===== src/rtl/edp_seq_pkg.sv =====
// Shared EDP sequencer types: state encodings, AD ops, select codes
// and the registered control bundle driven onto the EDP lines.
package edp_seq_pkg;

  typedef enum logic [2:0] {
    S_IDLE,
    S_INIT,
    S_ADDPH,
    S_SHPH,
    S_DONE
  } tMpyState;

  typedef enum logic [1:0] {
    PASS = 2'd0,
    ADD  = 2'd1,
    SUB  = 2'd2
  } tAdOp;

  localparam logic [2:0] SEL_AD = 3'b010;
  localparam logic [2:0] SEL_SH = 3'b100;

  typedef enum logic [1:0] {
    usrLOAD = 2'd0,
    usrSHL  = 2'd1,
    usrSHR  = 2'd2,
    usrHOLD = 2'd3
  } tUSRfunc;

  typedef struct packed {
    logic       busy;
    logic       done;
    tAdOp       ad_op;
    logic [2:0] ar_sel;
    logic [2:0] arx_sel;
    logic       ar_load;
    logic       arx_load;
    logic       arx_clr;
    tUSRfunc    mq_sel;
    logic [5:0] sh_count;
  } tMpyCtl;

  localparam tMpyCtl CTL_IDLE = '{
    busy:     1'b0,
    done:     1'b0,
    ad_op:    PASS,
    ar_sel:   SEL_AD,
    arx_sel:  SEL_AD,
    ar_load:  1'b0,
    arx_load: 1'b0,
    arx_clr:  1'b0,
    mq_sel:   usrHOLD,
    sh_count: 6'd0
  };

  // Booth radix-2 recoding of {current LSB, previous LSB}
  function automatic tAdOp booth_op(
    input logic cur,
    input logic prev
  );
    tAdOp op;
    case ({cur, prev})
      2'b10:   op = SUB;
      2'b01:   op = ADD;
      default: op = PASS;
    endcase
    return op;
  endfunction

endpackage


===== src/rtl/edp_step_ctr.sv =====
// Loadable step down-counter; load saturates at MAX and the
// decrement stops at zero so the count never wraps.
module edp_step_ctr
  import edp_seq_pkg::*;
#(
  parameter int W   = 6,
  parameter int MAX = 36
) (
  input  logic         clk,
  input  logic         rst,
  input  logic         load,
  input  logic [W-1:0] load_val,
  input  logic         dec,
  output logic [W-1:0] count,
  output logic         zero,
  output logic         one
);

  localparam logic [W-1:0] MAXV = W'(MAX);

  always_ff @(posedge clk) begin
    if (rst) begin
      count <= '0;
    end else if (load) begin
      count <= (load_val > MAXV) ? MAXV : load_val;
    end else if (dec && !zero) begin
      count <= count - W'(1);
    end
  end

  assign zero = (count == '0);
  assign one  = (count == W'(1));

endmodule


===== src/rtl/edp_mpy_seq.sv =====
// Booth radix-2 multiply microsequencer: alternates an AD phase and
// an AR/ARX/MQ shift phase per multiplier bit, product in AR,ARX.
module edp_mpy_seq
  import edp_seq_pkg::*;
#(
  parameter int STEP_W    = 6,
  parameter int MAX_STEPS = 36
) (
  input  logic              eboxClk,
  input  logic              eboxReset,
  input  logic              start,
  input  logic [STEP_W-1:0] steps,
  input  logic              abort,
  input  logic              mq35,
  output logic              busy,
  output logic              done,
  output logic [1:0]        adOp,
  output logic [2:0]        arSel,
  output logic [2:0]        arxSel,
  output logic              arLoad,
  output logic              arxLoad,
  output logic              arxClr,
  output logic [1:0]        mqSel,
  output logic [5:0]        shCount,
  output logic [STEP_W-1:0] stepsLeft
);

  tMpyState state;
  tMpyState state_nxt;
  tMpyCtl   ctl_q;
  tMpyCtl   ctl_d;
  logic     mq_prev;
  logic     mq_prev_d;
  logic     ctr_load;
  logic     ctr_dec;
  logic     cnt_zero;
  logic     cnt_one;

  logic [STEP_W-1:0] cnt;

  edp_step_ctr #(
    .W   (STEP_W),
    .MAX (MAX_STEPS)
  ) u_ctr (
    .clk      (eboxClk),
    .rst      (eboxReset),
    .load     (ctr_load),
    .load_val (steps),
    .dec      (ctr_dec),
    .count    (cnt),
    .zero     (cnt_zero),
    .one      (cnt_one)
  );

  always_ff @(posedge eboxClk) begin
    if (eboxReset) begin
      state   <= S_IDLE;
      ctl_q   <= CTL_IDLE;
      mq_prev <= 1'b0;
    end else begin
      state   <= state_nxt;
      ctl_q   <= ctl_d;
      mq_prev <= mq_prev_d;
    end
  end

  always_comb begin
    state_nxt = state;
    ctl_d     = CTL_IDLE;
    mq_prev_d = mq_prev;
    ctr_load  = 1'b0;
    ctr_dec   = 1'b0;
    // abort outranks everything, including start in IDLE
    if (abort) begin
      state_nxt = S_IDLE;
    end else begin
      unique case (state)
        S_IDLE: begin
          if (start) begin
            state_nxt = S_INIT;
            ctr_load  = 1'b1;
            mq_prev_d = 1'b0;
          end
        end
        S_INIT: begin
          ctl_d.busy    = 1'b1;
          ctl_d.arx_clr = 1'b1;
          ctl_d.mq_sel  = usrHOLD;
          state_nxt     = cnt_zero ? S_DONE : S_ADDPH;
        end
        S_ADDPH: begin
          ctl_d.busy    = 1'b1;
          ctl_d.ad_op   = booth_op(mq35, mq_prev);
          ctl_d.ar_sel  = SEL_AD;
          ctl_d.ar_load = 1'b1;
          ctl_d.mq_sel  = usrHOLD;
          state_nxt     = S_SHPH;
        end
        S_SHPH: begin
          ctl_d.busy     = 1'b1;
          ctl_d.ar_sel   = SEL_SH;
          ctl_d.arx_sel  = SEL_SH;
          ctl_d.sh_count = 6'd1;
          ctl_d.ar_load  = 1'b1;
          ctl_d.arx_load = 1'b1;
          ctl_d.mq_sel   = usrSHR;
          mq_prev_d      = mq35;
          ctr_dec        = 1'b1;
          state_nxt      = cnt_one ? S_DONE : S_ADDPH;
        end
        S_DONE: begin
          ctl_d.done = 1'b1;
          state_nxt  = S_IDLE;
        end
        default: begin
          state_nxt = S_IDLE;
        end
      endcase
    end
  end

  assign busy      = ctl_q.busy;
  assign done      = ctl_q.done;
  assign adOp      = ctl_q.ad_op;
  assign arSel     = ctl_q.ar_sel;
  assign arxSel    = ctl_q.arx_sel;
  assign shCount   = ctl_q.sh_count;
  assign stepsLeft = cnt;

  // abort must kill register writes in the very cycle it arrives
  assign arLoad  = ctl_q.ar_load & ~abort;
  assign arxLoad = ctl_q.arx_load & ~abort;
  assign arxClr  = ctl_q.arx_clr & ~abort;
  assign mqSel   = abort ? usrHOLD : ctl_q.mq_sel;

endmodule


===== config.mk =====
export PLATFORM = ihp-sg13g2
export DESIGN_NAME = edp_mpy_seq
export DESIGN_NICKNAME = d
export VERILOG_FILES = /design/src/rtl/edp_seq_pkg.sv /design/src/rtl/edp_step_ctr.sv /design/src/rtl/edp_mpy_seq.sv
export SDC_FILE = /design/constraint.sdc
export NUM_CORES = 1
export LEC_CHECK = 0
export ABC_AREA = 0
export BUFFER_PORTS_ARGS = -buffer_cell sg13g2_buf_2
export CORE_AREA = 35 35 98 101
export CTS_BUF_LIST = sg13g2_buf_4 sg13g2_buf_8
export DETAILED_ROUTE_END_ITERATION = 8
export DIE_AREA = 0 0 133 136
export PLACE_DENSITY = 0.87
export SYNTH_ARGS = -nofsm -noshare
export SYNTH_HDL_FRONTEND = slang
export SYNTH_HIERARCHICAL = 1
export SYNTH_SLANG_ARGS = --single-unit

===== constraint.sdc =====
create_clock -name eboxClk -period 1.5 [get_ports eboxClk]
set_clock_uncertainty 0.2 [all_clocks]
set_input_delay 0.075 -clock eboxClk [delete_from_list [all_inputs] [get_ports eboxClk]]
set_output_delay 0.075 -clock eboxClk [all_outputs]
set_load 0.01 [all_outputs]

Word level (Yosys, flattened, before mapping):

Cells that the tools add are included.

* bitwise gates (word level): 5
* reductions and logical operators: 11
* add/subtract/negate cells: 1
* muxes and demuxes: 23
* equality and inequality tests: 8
* $lt $le $gt $ge: 1

Operators by type and width (count)
* two-way mux 6 bit: 3
* two-way mux 1 bit: 12
* two-way mux 3 bit: 4
* one-hot mux 3 bit (4 select lines): 1
* == test 3 x 2 -> 1 bit, second input constant: 2
* == test 6 x 1 -> 1 bit, second input constant: 1
* > comparator 6 bit, second input constant: 1
* logical NOT 6 bit: 1
* OR reduction 3 bit: 2
* subtractor 6 x 1 -> 6 bit, second input constant: 1
* one-hot mux 2 bit (2 select lines): 1
* nonzero test 2 bit: 2
* OR reduction 2 bit: 2
* AND 1 bit: 3
* == test 3 x 1 -> 1 bit, second input constant: 1
* == test 3 bit, second input constant: 1
* logical NOT 3 bit: 1
* AND reduction 3 bit: 1
* == test 2 x 1 -> 1 bit, second input constant: 1
* == test 2 bit, second input constant: 1
* two-way mux 2 bit: 1
* != test 2 bit, second input constant: 1
* inverter 1 bit: 2
* one-hot mux 1 bit (2 select lines): 1
* other kinds (2): 2

* word-level logic and storage cells: 61
* flip-flop bits (word level): 28
* output and inout port bits: 27
* input port bits: 11

Depth between registers and ports, before layout:

Gate-level depths: netlist of the first run.

* depth in word-level cells: 6
* depth in mapped cells: 7
* gate-level depth less buffers: 6

Cells and area by module:

The synthesis of the first run kept the hierarchy.

Modules (own cells, without submodules)
* edp_mpy_seq: times used 1, cells each 73, sequential area each 587.9 µm², area each 1139.4 µm²
* edp_step_ctr: times used 1, cells each 50, sequential area each 293.9 µm², area each 722.1 µm²

Worst setup path after synthesis of the first run:

No wires, ideal clock.

* kind: register to register
* start point: reg state[2]
* end point: reg u_ctr.count[2]
* data arrival time: 0.950 ns
* path buffers: 1
* clock period less this slack: 1.288 ns
* stages on the path, launching flop included: 8
* setup time: 0.138 ns
* required time: 1.162 ns
* setup slack: 0.212 ns
* path through: dfrbpq_1 buf_8 nand2b_2 nor3_2 nor2b_2 nand2b_2 or3_1 a221oi_1

* word-level cells in the longest chain between the ends: 5
* elaborated cells between the ends (all ways): 9
* classes of those cells: eq/ne (1); mux (5); reduce/logical (3)

Ends and longest elaborated chain
* start: declaration: line edp_mpy_seq.sv:28 `tMpyState state;`
* start signal: assignment: line edp_mpy_seq.sv:61 `state <= state_nxt;`
* == test 3 x 2 -> 1 bit: line edp_mpy_seq.sv:77 `unique case (state)`
* two-way mux 1 bit: line edp_mpy_seq.sv:77
* two-way mux 1 bit: line edp_mpy_seq.sv:74 `if (abort) begin`
* named net ctr_dec: line edp_mpy_seq.sv:35 `logic ctr_dec;`
* logical AND 1 bit: line edp_step_ctr.sv:26 `end else if (dec && !zero) begin`
* nonzero test 2 bit (no source line)
* end signal: assignment: line edp_step_ctr.sv:25 `count <= (load_val > MAXV) ? MAXV : load_val;`
* end signal: assignment: line edp_step_ctr.sv:27 `count <= count - W'(1);`
* end: declaration: line edp_step_ctr.sv:14 `output logic [W-1:0] count,`

The timed path passes the listed nets, and every way through them passes these cells.
A chain may end at the register's enable or synchronous reset.

Final worst setup path of the first run:

Ends and elaborated chain as after synthesis.

==> out/results.txt, run 1 <==
syn avg cell area: 15.13 sq um
post-DP HPWL: 3.475 mm
r2r endpoint: u_ctr/count[2]
WL per Instance: 24.35 microns
worst-path cell chain: nand2b_2 > nor3_2 > nor2b_2 > nand2b_2 > or3_1 > a221oi_1
Die ar.: 0.01809 sq mm
RR Startpoint: state[2]
Yosys reg bits: 18
hold depth: 1
simple-gate share of the synthesized area: 27.78%
Hold Path Sink: adOp[1]
Detail Route Antenna Nets: 0
min cycle time layout: 1382 ps
Layout Cells excl Fill: 180
max capacitance violation total: 0
number of global-route vias before repair: 926
Leak Pwr: 102.7 nW
DR iter-0 viols: 39
core area: 0.003803 sq mm
WL Metal4: 144 microns
all-layer global routing usage: 3.409%
Final GP Congestion: 0.5676
clk buf depth: 2
fillers: 192
highest fanout seen on the critical path: 6
Crit Path Class: flop to flop
CTS clock-pin slew for the worst setup and hold paths: 40 ps
Compound-Gate Fraction of Synth Area: 9.156%
CP peak stage delay: 210 ps
number of gates resized after cts: 0
largest family of logic cells by synthesized area: simple AND/OR/NAND/NOR gates
# IOs: 38
share of cells above drive strength 1: 23.33%
tap cells: 0
# setup viols final: 0
crit share post-route: 92.15%
clk sinks: 18
TritonCTS clock tree: done
vias per cell: 5.161
Startpoint Class: flop
Max Slew Vio Count: 0
Max-Slew Margin vs Limit: 91.66%
GRT overflow: 0
Hold Path Class: flop to flop
Slowest-stage cell, CP: dfrbpq_1
Placed Cells: 162
slew at the pin closest to its max-slew limit: 209.2 ps
row count: 16
top_reg_cell synth: dfrbpq_1
status: completed
TritonRoute pass-1 iters: 4
Starting Density: 48.95%
Power Density: 416.9 mW/mm^2
CP Capture Type: flop
synthesized cell area: 0.001862 sq mm
post-synthesis mux area share: 1.949%
Hold Startpoint: mq_prev
total number of vias: 929
Reg2Reg Depth: 6
fmax: 723.5 MHz
final layout net count: 191
RSZ-0062 raised after global routing: false
Yosys cell types: 32
WL final: 4.383 mm
die height: 136 microns
Metal2 WL: 2.010 mm
reg-to-reg setup timing slack: 120 ps
first-pass GRT wire length: 6.458 mm
ANT cells: 0
Crit path top cell by count: nand2b_2
H-tree levels: 2
Hold Violations, Final: 0
initial antenna violation count: 0
drt drc: 0
Metal3 wire len: 2.229 mm
setup TNS: 0 ps
clock root cell: buf_4
Die Width: 133 microns
Ys Warns: 4
post-synthesis xor/xnor area fraction: 0.7798%
sequential fraction of the synthesis area: 47.37%
WP data required: 1350 ps
pin count of the biggest net entering global routing: 9
TritonCTS buffer count: 5
WP data arrival: 1230 ps
port buffer count: 29
max-fanout violation count: 0
Worst IR Drop VDD: 8276 uV
clock insertion delay at the later pin of the skew report: 190 ps
Synth-to-Final Area Change: 30.02%
Post-Syn Instances: 123
## layer usage
layer	global-route usage, %	share of wire, %
Metal3	5.961	51
Metal5	0	0
Metal4	0	3.3
Metal2	7.885	46
## layout make-up
type	count	area (sq um)	share of cell area (%)
Sequential cell	18	881.8	36.43
Multi-Input combinational cell	75	738.5	30.51
Timing Repair Buffer	45	479.0	19.79
Tie cell	26	188.7	7.796
Clock buffer	5	72.58	2.999
Inverter	9	48.99	2.024
Clock inverter	2	10.89	0.4498
## cells in the final DEF (no fill, tap or decap)
cell type,Yosys,routed
buf_4,1,5
buf_1,15,5
dlygate4sd3_1,0,11
nand3_1,2,2
or3_1,1,1
dfrbpq_1,18,18
nand2b_1,2,2
or3_2,1,1
nor2b_2,1,1
nor2b_1,7,7
tielo,1,7
inv_1,9,11
nand4_1,3,3
xor2_1,1,1
a22oi_1,3,3
nor3_1,8,8
nor4_1,3,3
mux2_1,2,2
buf_2,0,29
or2_1,3,3
nor2_2,1,1
or2_2,1,1
o21ai_1,7,7
and3_1,1,1
and2_1,1,1
a221oi_1,1,1
nor3_2,1,1
nand2b_2,2,2
tiehi,2,19
nor2_1,8,8
a21oi_2,1,1
a21oi_1,5,5
nand2_1,9,9
## cell families (layout without fill, tap and decap cells)
family          Yosys count  after routing
buf+inv                  27             61
compound gates           17             17
simple gates             55             55
other cells               3             26
mux                       2              2
flops                    18             18
xor+xnor                  1              1
## state kept, by name, indices dropped and copies added (netlist names)
signal,count
adOp,2
state,3
busy,1
done,1
u_ctr/count,6
ctl_q,2
mq_prev,1
arxSel,2
## synthesized netlist by cell type (all sizes together) (4+ instances only)
master	count	area, sq um
a21oi	6	59.88
buf	18	170.6
dfrbpq	18	881.8
inv	9	48.99
nand2	9	65.32
nand2b	4	47.17
nor2	9	68.95
nor2b	8	76.20
nor3	9	88.91
o21ai	7	63.50
or2	4	38.10
## worst max-delay path: cells and delay by family, from the launching register on
kind	cells	cell delay [ps]
flops	1	210
compound gates	1	140
simple gates	5	690
## worst max path at each step
stage	cells past startpoint	slack [ps]	startpoint	endpoint
final	6	120	state[2]	u_ctr/count[2]
after global routing	6	40	state[2]	u_ctr/count[4]
after CTS	6	110	state[2]	u_ctr/count[4]
after detailed placement	6	130	state[2]	u_ctr/count[4]
after floorplan	7	210	state[2]	u_ctr/count[2]
after global placement	6	230	state[2]	u_ctr/count[2]
## where the power goes
group          total [mW]  switching, mW  internal (mW)
clock               0.238          0.111          0.126
combinational       0.105         0.0575         0.0477
sequential          0.666        0.00703          0.659
## what timing repair did
item | CTS | global route
endpoints found under the setup margin | 0 | 0
setup buffers | 0 | 0
endpoints found under the hold margin | 17 | 0
hold buffers | 11 | 0
## metrics by stage
stage                     worst slack, ps  hold WS, ps  instance area (sq um)  power (mW)  util [%]
after floorplan                     211.6       -72.28                   2029      0.7301         -
after global placement              227.4        19.56                   2157      0.7527     56.73
after detailed placement            133.7        17.85                   2157      0.7569     56.73
after CTS                           112.0        100.7                   2420       1.014     63.64
after global routing                39.39        112.6                   2420       1.049     63.64
final                               117.8        95.98                   2420       1.009     63.64
Power figures use the tool's default switching activity.
==> run 2: changes to the inputs <==
Settings changed: CELL_PAD_IN_SITES_DETAIL_PLACEMENT set to 0, CELL_PAD_IN_SITES_GLOBAL_PLACEMENT set to 1, CORE_AREA 35 35 98 101 to unset, CORE_MARGIN set to 35, CORE_UTILIZATION set to 40, DIE_AREA 0 0 133 136 to unset, PLACE_DENSITY 0.87 to 0.94.
==> out/results.txt, run 2 (synthesized netlist as in run 1, its figures left out) <==
Starting Density: 42.50% (-6.4 points)
WL per Instance: 23.55 microns (-3.3%)
initial antenna violation count: 0 (unchanged)
RSZ-0062 raised after global routing: false
total number of vias: 893 (-3.9%)
min cycle time layout: 1389 ps (+6.667 ps)
Reg with most FFs: u_ctr/count
worst-path cell chain: dlygate4sd3_1 > buf_2 > nand2b_1 > nor4_1 > buf_1 > a21oi_1 > a221oi_1
Detail Route Antenna Nets: 0 (unchanged)
fmax: 720.0 MHz (-0.48%)
setup TNS: 0 ps (unchanged)
Buf/Inv on CP: 3 (+3)
number of global-route vias before repair: 933 (+0.76%)
clock insertion delay at the later pin of the skew report: 180 ps (about the same)
status: completed
TritonCTS buffer count: 5 (unchanged)
H-tree levels: 2 (unchanged)
Startpoint Class: input pin
clk buf depth: 2 (unchanged)
RR Startpoint: state[1]
Synth-to-Final Area Change: 29.14%
die height: 138.2 microns (+1.6%)
WP data arrival: 1230 ps (about the same)
Hold Path Class: input pin to flop
critical path startpoint: abort
Die Width: 138.2 microns (+3.9%)
Largest register FFs: 6 (unchanged)
max-fanout violation count: 0 (unchanged)
fillers: 259 (+35%)
Max Slew Vio Count: 0 (unchanged)
most frequent cells in the layout: 29 x buf_2, 19 x tiehi, 18 x dfrbpq_1
highest fanout seen on the critical path: 6 (unchanged)
CP Capture Type: flop
row count: 17 (+1)
Crit Path Class: input pin to flop
# IOs: 38 (unchanged)
WP data required: 1340 ps (about the same)
pin count of the biggest net entering global routing: 9 (unchanged)
WL final: 4.215 mm (-3.8%)
Hold Startpoint: steps[4]
drt drc: 0 (unchanged)
TritonRoute pass-1 iters: 4 (unchanged)
crit share post-route: 92.59% (+0.44 points)
CTS Hold Bufs: 10 (-1)
clock root cell: buf_4
share of cells above drive strength 1: 23.46% (+0.13 points)
number of gates resized after cts: 0 (unchanged)
Hold Violations, Final: 0 (unchanged)
core area: 0.004380 sq mm (+15%)
Worst IR Drop VDD: 1741 uV (-79%)
Die ar.: 0.01910 sq mm (+5.6%)
all-layer global routing usage: 2.953% (-0.46 points)
CTS clock-pin slew for the worst setup and hold paths: 40 ps (about the same)
Power Total: 1.001 mW (-0.82%)
Leak Pwr: 134.4 nW (+31%)
clk sinks: 18 (unchanged)
most common cell after layout, fill and taps aside: buf_2
ANT cells: 0 (unchanged)
port buffer count: 29 (unchanged)
final layout net count: 190 (-0.52%)
Power Density: 416.2 mW/mm^2 (-0.15%)
top cell family by delay on the critical path: buffers and inverters
Slowest-stage cell, CP: dlygate4sd3_1
tap cells: 0 (unchanged)
postcts setup bufs: 0 (unchanged)
Regs by FF count: u_ctr/count x6, state x3
Max-Slew Margin vs Limit: 90.50% (-1.2 points)
GRT overflow: 0 (unchanged)
# setup viols final: 0 (unchanged)
TritonCTS clock tree: done
slew at the pin closest to its max-slew limit: 238.2 ps (+29.03 ps)
Final GP Congestion: 0.5525 (-2.7%)
max capacitance violation total: 0 (unchanged)
DR iter-0 viols: 46 (+18%)
vias per cell: 4.989 (-3.3%)
CP peak stage delay: 360 ps (+150 ps)
post-DP HPWL: 3.560 mm (+2.4%)
first-pass GRT wire length: 6.163 mm (-4.6%)
==> run 2: final timing paths <==
kind	slack, ps	to	cells after the start
min	5	u_ctr/count[4]	4
max	110	u_ctr/count[2]	7
max reg2reg	140	u_ctr/count[2]	6
min reg2reg	90	adOp[1]	1
==> run 2: metal layers <==
metal / global-route usage, % / vias up / wire (microns)
Metal1: - / 500 / -
Metal2: 6.497 / 387 / 2061
Metal3: 5.392 / 6 / 2125
Metal4: 0 / 0 / 27
Metal5: 0 / - / 0
==> run 2: worst register-to-register path: stages (launching register included) <==
cell and delay [ps]:
dfrbpq_1 250, inv_1 80, nor3_2 130, nor2b_2 220
nand2b_2 80, or3_1 140, a221oi_1 140
==> run 2: cell type report <==
type	instances	area [sq um]	share of cell area (%)
clock buffer	5	72.58	3.019
clock inverter	2	10.89	0.4528
inverter	9	48.99	2.038
multi-input combinational	75	738.5	30.72
sequential	18	881.8	36.68
tie	26	188.7	7.849
timing repair buffer	44	462.7	19.25
==> run 2: stage by stage <==
stage / hold slack [ps] / utilization, % / worst slack (ps) / instance area [sq um] / cells
after CTS: 3.146 / 54.89 / 113.5 / 2404 / 179
final: 5.349 / 54.89 / 111.1 / 2404 / 179
after global routing: 10.62 / 54.89 / 23.31 / 2404 / 179
after detailed placement: 18.26 / 49.25 / 171.4 / 2157 / 162
after floorplan: -72.28 / - / 211.6 / 2029 / 146
after global placement: 16.55 / 49.25 / 228.6 / 2157 / 162
==> run 2: where the power goes <==
| group | internal [mW] | total [mW] | switching (mW) |
|---|---|---|---|
| Combinational | 0.0463 | 0.103 | 0.0565 |
| Clock | 0.126 | 0.231 | 0.105 |
| Sequential | 0.659 | 0.666 | 0.00712 |
==> run 3: changes to the inputs <==
Settings changed: REMOVE_ABC_BUFFERS set to 1.
==> out/results.txt, run 3 (synthesized netlist as in run 1, its figures left out) <==
status: completed
most frequent cells in the layout: 29 x buf_2, 19 x tiehi, 18 x dfrbpq_1
port buffer count: 29 (unchanged)
die height: 138.2 microns (unchanged)
Switching Share: 17.08% (+0.20 points)
DR iter-0 viols: 34 (-26%)
highest fanout seen on the critical path: 6 (unchanged)
Clk pwr share: 23.3% (+0.2 points)
CTS clock-pin slew for the worst setup and hold paths: 40 ps (about the same)
tap cells: 0 (unchanged)
number of global-route vias before repair: 932 (-0.11%)
min cycle time layout: 1394 ps (+5.169 ps)
crit share post-route: 92.94% (+0.34 points)
total number of vias: 884 (-1.0%)
Largest register FFs: 6 (unchanged)
ANT cells: 0 (unchanged)
Max-Slew Margin vs Limit: 91.42% (+0.92 points)
core area: 0.004380 sq mm (unchanged)
Comb pwr share: 10.4% (about the same)
WP data required: 1340 ps (about the same)
Crit Path Class: input pin to flop
clock insertion delay at the later pin of the skew report: 190 ps (about the same)
final layout net count: 191 (+0.53%)
Reg with most FFs: u_ctr/count
all-layer global routing usage: 3.055% (+0.10 points)
P_sw: 0.1716 mW (+1.6%)
RSZ-0062 raised after global routing: false
TritonRoute pass-1 iters: 4 (unchanged)
WL per Instance: 23.44 microns (-0.44%)
setup TNS: 0 ps (unchanged)
first-pass GRT wire length: 6.321 mm (+2.6%)
TritonCTS buffer count: 5 (unchanged)
share of cells above drive strength 1: 23.33% (-0.13 points)
Die Width: 138.2 microns (unchanged)
area of the multi-input gates: 738.5 sq um (unchanged)
Power Density: 415.1 mW/mm^2 (-0.26%)
Seq pwr share: 66.3% (-0.3 points)
clk sinks: 18 (unchanged)
CP Capture Type: flop
clock root cell: buf_4
max-fanout violation count: 0 (unchanged)
Core Util, Final: 55.26% (+0.37 points)
Detail Route Antenna Nets: 0 (unchanged)
Startpoint Class: input pin
Cell Int Power: 0.8331 mW (+0.17%)
GRT overflow: 0 (unchanged)
post-DP HPWL: 3.529 mm (-0.88%)
clk buf depth: 2 (unchanged)
initial antenna violation count: 0 (unchanged)
Register Area: 881.8 sq um (unchanged)
postcts setup bufs: 0 (unchanged)
Power Total: 1.005 mW (+0.42%)
CTS Hold Bufs: 11 (+1)
row count: 17 (unchanged)
number of gates resized after cts: 0 (unchanged)
TritonCTS clock tree: done
most common cell after layout, fill and taps aside: buf_2
drt drc: 0 (unchanged)
max capacitance violation total: 0 (unchanged)
Starting Density: 42.50% (unchanged)
WP data arrival: 1230 ps (about the same)
fillers: 256 (-1.2%)
Leak Pwr: 133.2 nW (-0.88%)
# setup viols final: 0 (unchanged)
Hold Violations, Final: 0 (unchanged)
# IOs: 38 (unchanged)
Worst IR Drop VDD: 2675 uV (+54%)
vias per cell: 4.911 (-1.6%)
Max Slew Vio Count: 0 (unchanged)
slew at the pin closest to its max-slew limit: 215.2 ps (-23.07 ps)
Hold Path Class: flop to flop
Final GP Congestion: 0.5693 (+3.0%)
Die ar.: 0.01910 sq mm (unchanged)
WL final: 4.220 mm (+0.12%)
Regs by FF count: u_ctr/count x6, state x3
pin count of the biggest net entering global routing: 9 (unchanged)
H-tree levels: 2 (unchanged)
fmax: 717.3 MHz (-0.37%)
Synth-to-Final Area Change: 30.02%
## run 3: layer usage
layer	routed length (microns)	part of all wire, %	up-vias	track usage [%]
Metal1	-	-	498	-
Metal2	1970	47	366	6.405
Metal3	2169	51	20	5.828
Metal4	80	1.9	0	0
Metal5	0	0	-	0
## run 3: path summary, 6_finish.rpt
kind,start,endpoint,slack (ps),cells after the start
max,abort,u_ctr/count[2],110,7
min reg2reg,mq_prev,adOp[1],90,1
min,mq_prev,adOp[1],90,1
max reg2reg,state[1],u_ctr/count[2],130,6
## run 3: layout make-up
cell class	count	share of cell area [%]
flip-flops and latches	18	36.43
multi-input cells	75	30.51
repair buffers	45	19.79
tie cells	26	7.796
clock buffers	5	2.999
inverters	9	2.024
clock inverters	2	0.4498
## run 3: stage by stage
step                      area [sq um]  setup WS (ps)  hold WS, ps  std cells
after global routing              2420          59.16        127.3        180
final                             2420          106.0        91.36        180
after CTS                         2420          123.7        95.36        180
after floorplan                   1858          207.0       -72.28        128
after global placement            2157          227.5        17.01        162
after detailed placement          2157          134.2        20.50        162
## run 3: power groups by stage
stage	registers [mW]	logic (mW)	clock network (mW)
after CTS	0.666	0.102	0.243
after global placement	0.673	0.0805	0
after global routing	0.667	0.117	0.261
after detailed placement	0.673	0.0842	0
final	0.666	0.104	0.234
after floorplan	0.675	0.0471	0
## run 3: worst max-delay path, cell delays in order
cell and delay, ps:
dlygate4sd3_1 360, buf_2 110, nor3_2 130, nor2b_2 210, nand2b_2 70, or3_1 130, a221oi_1 150
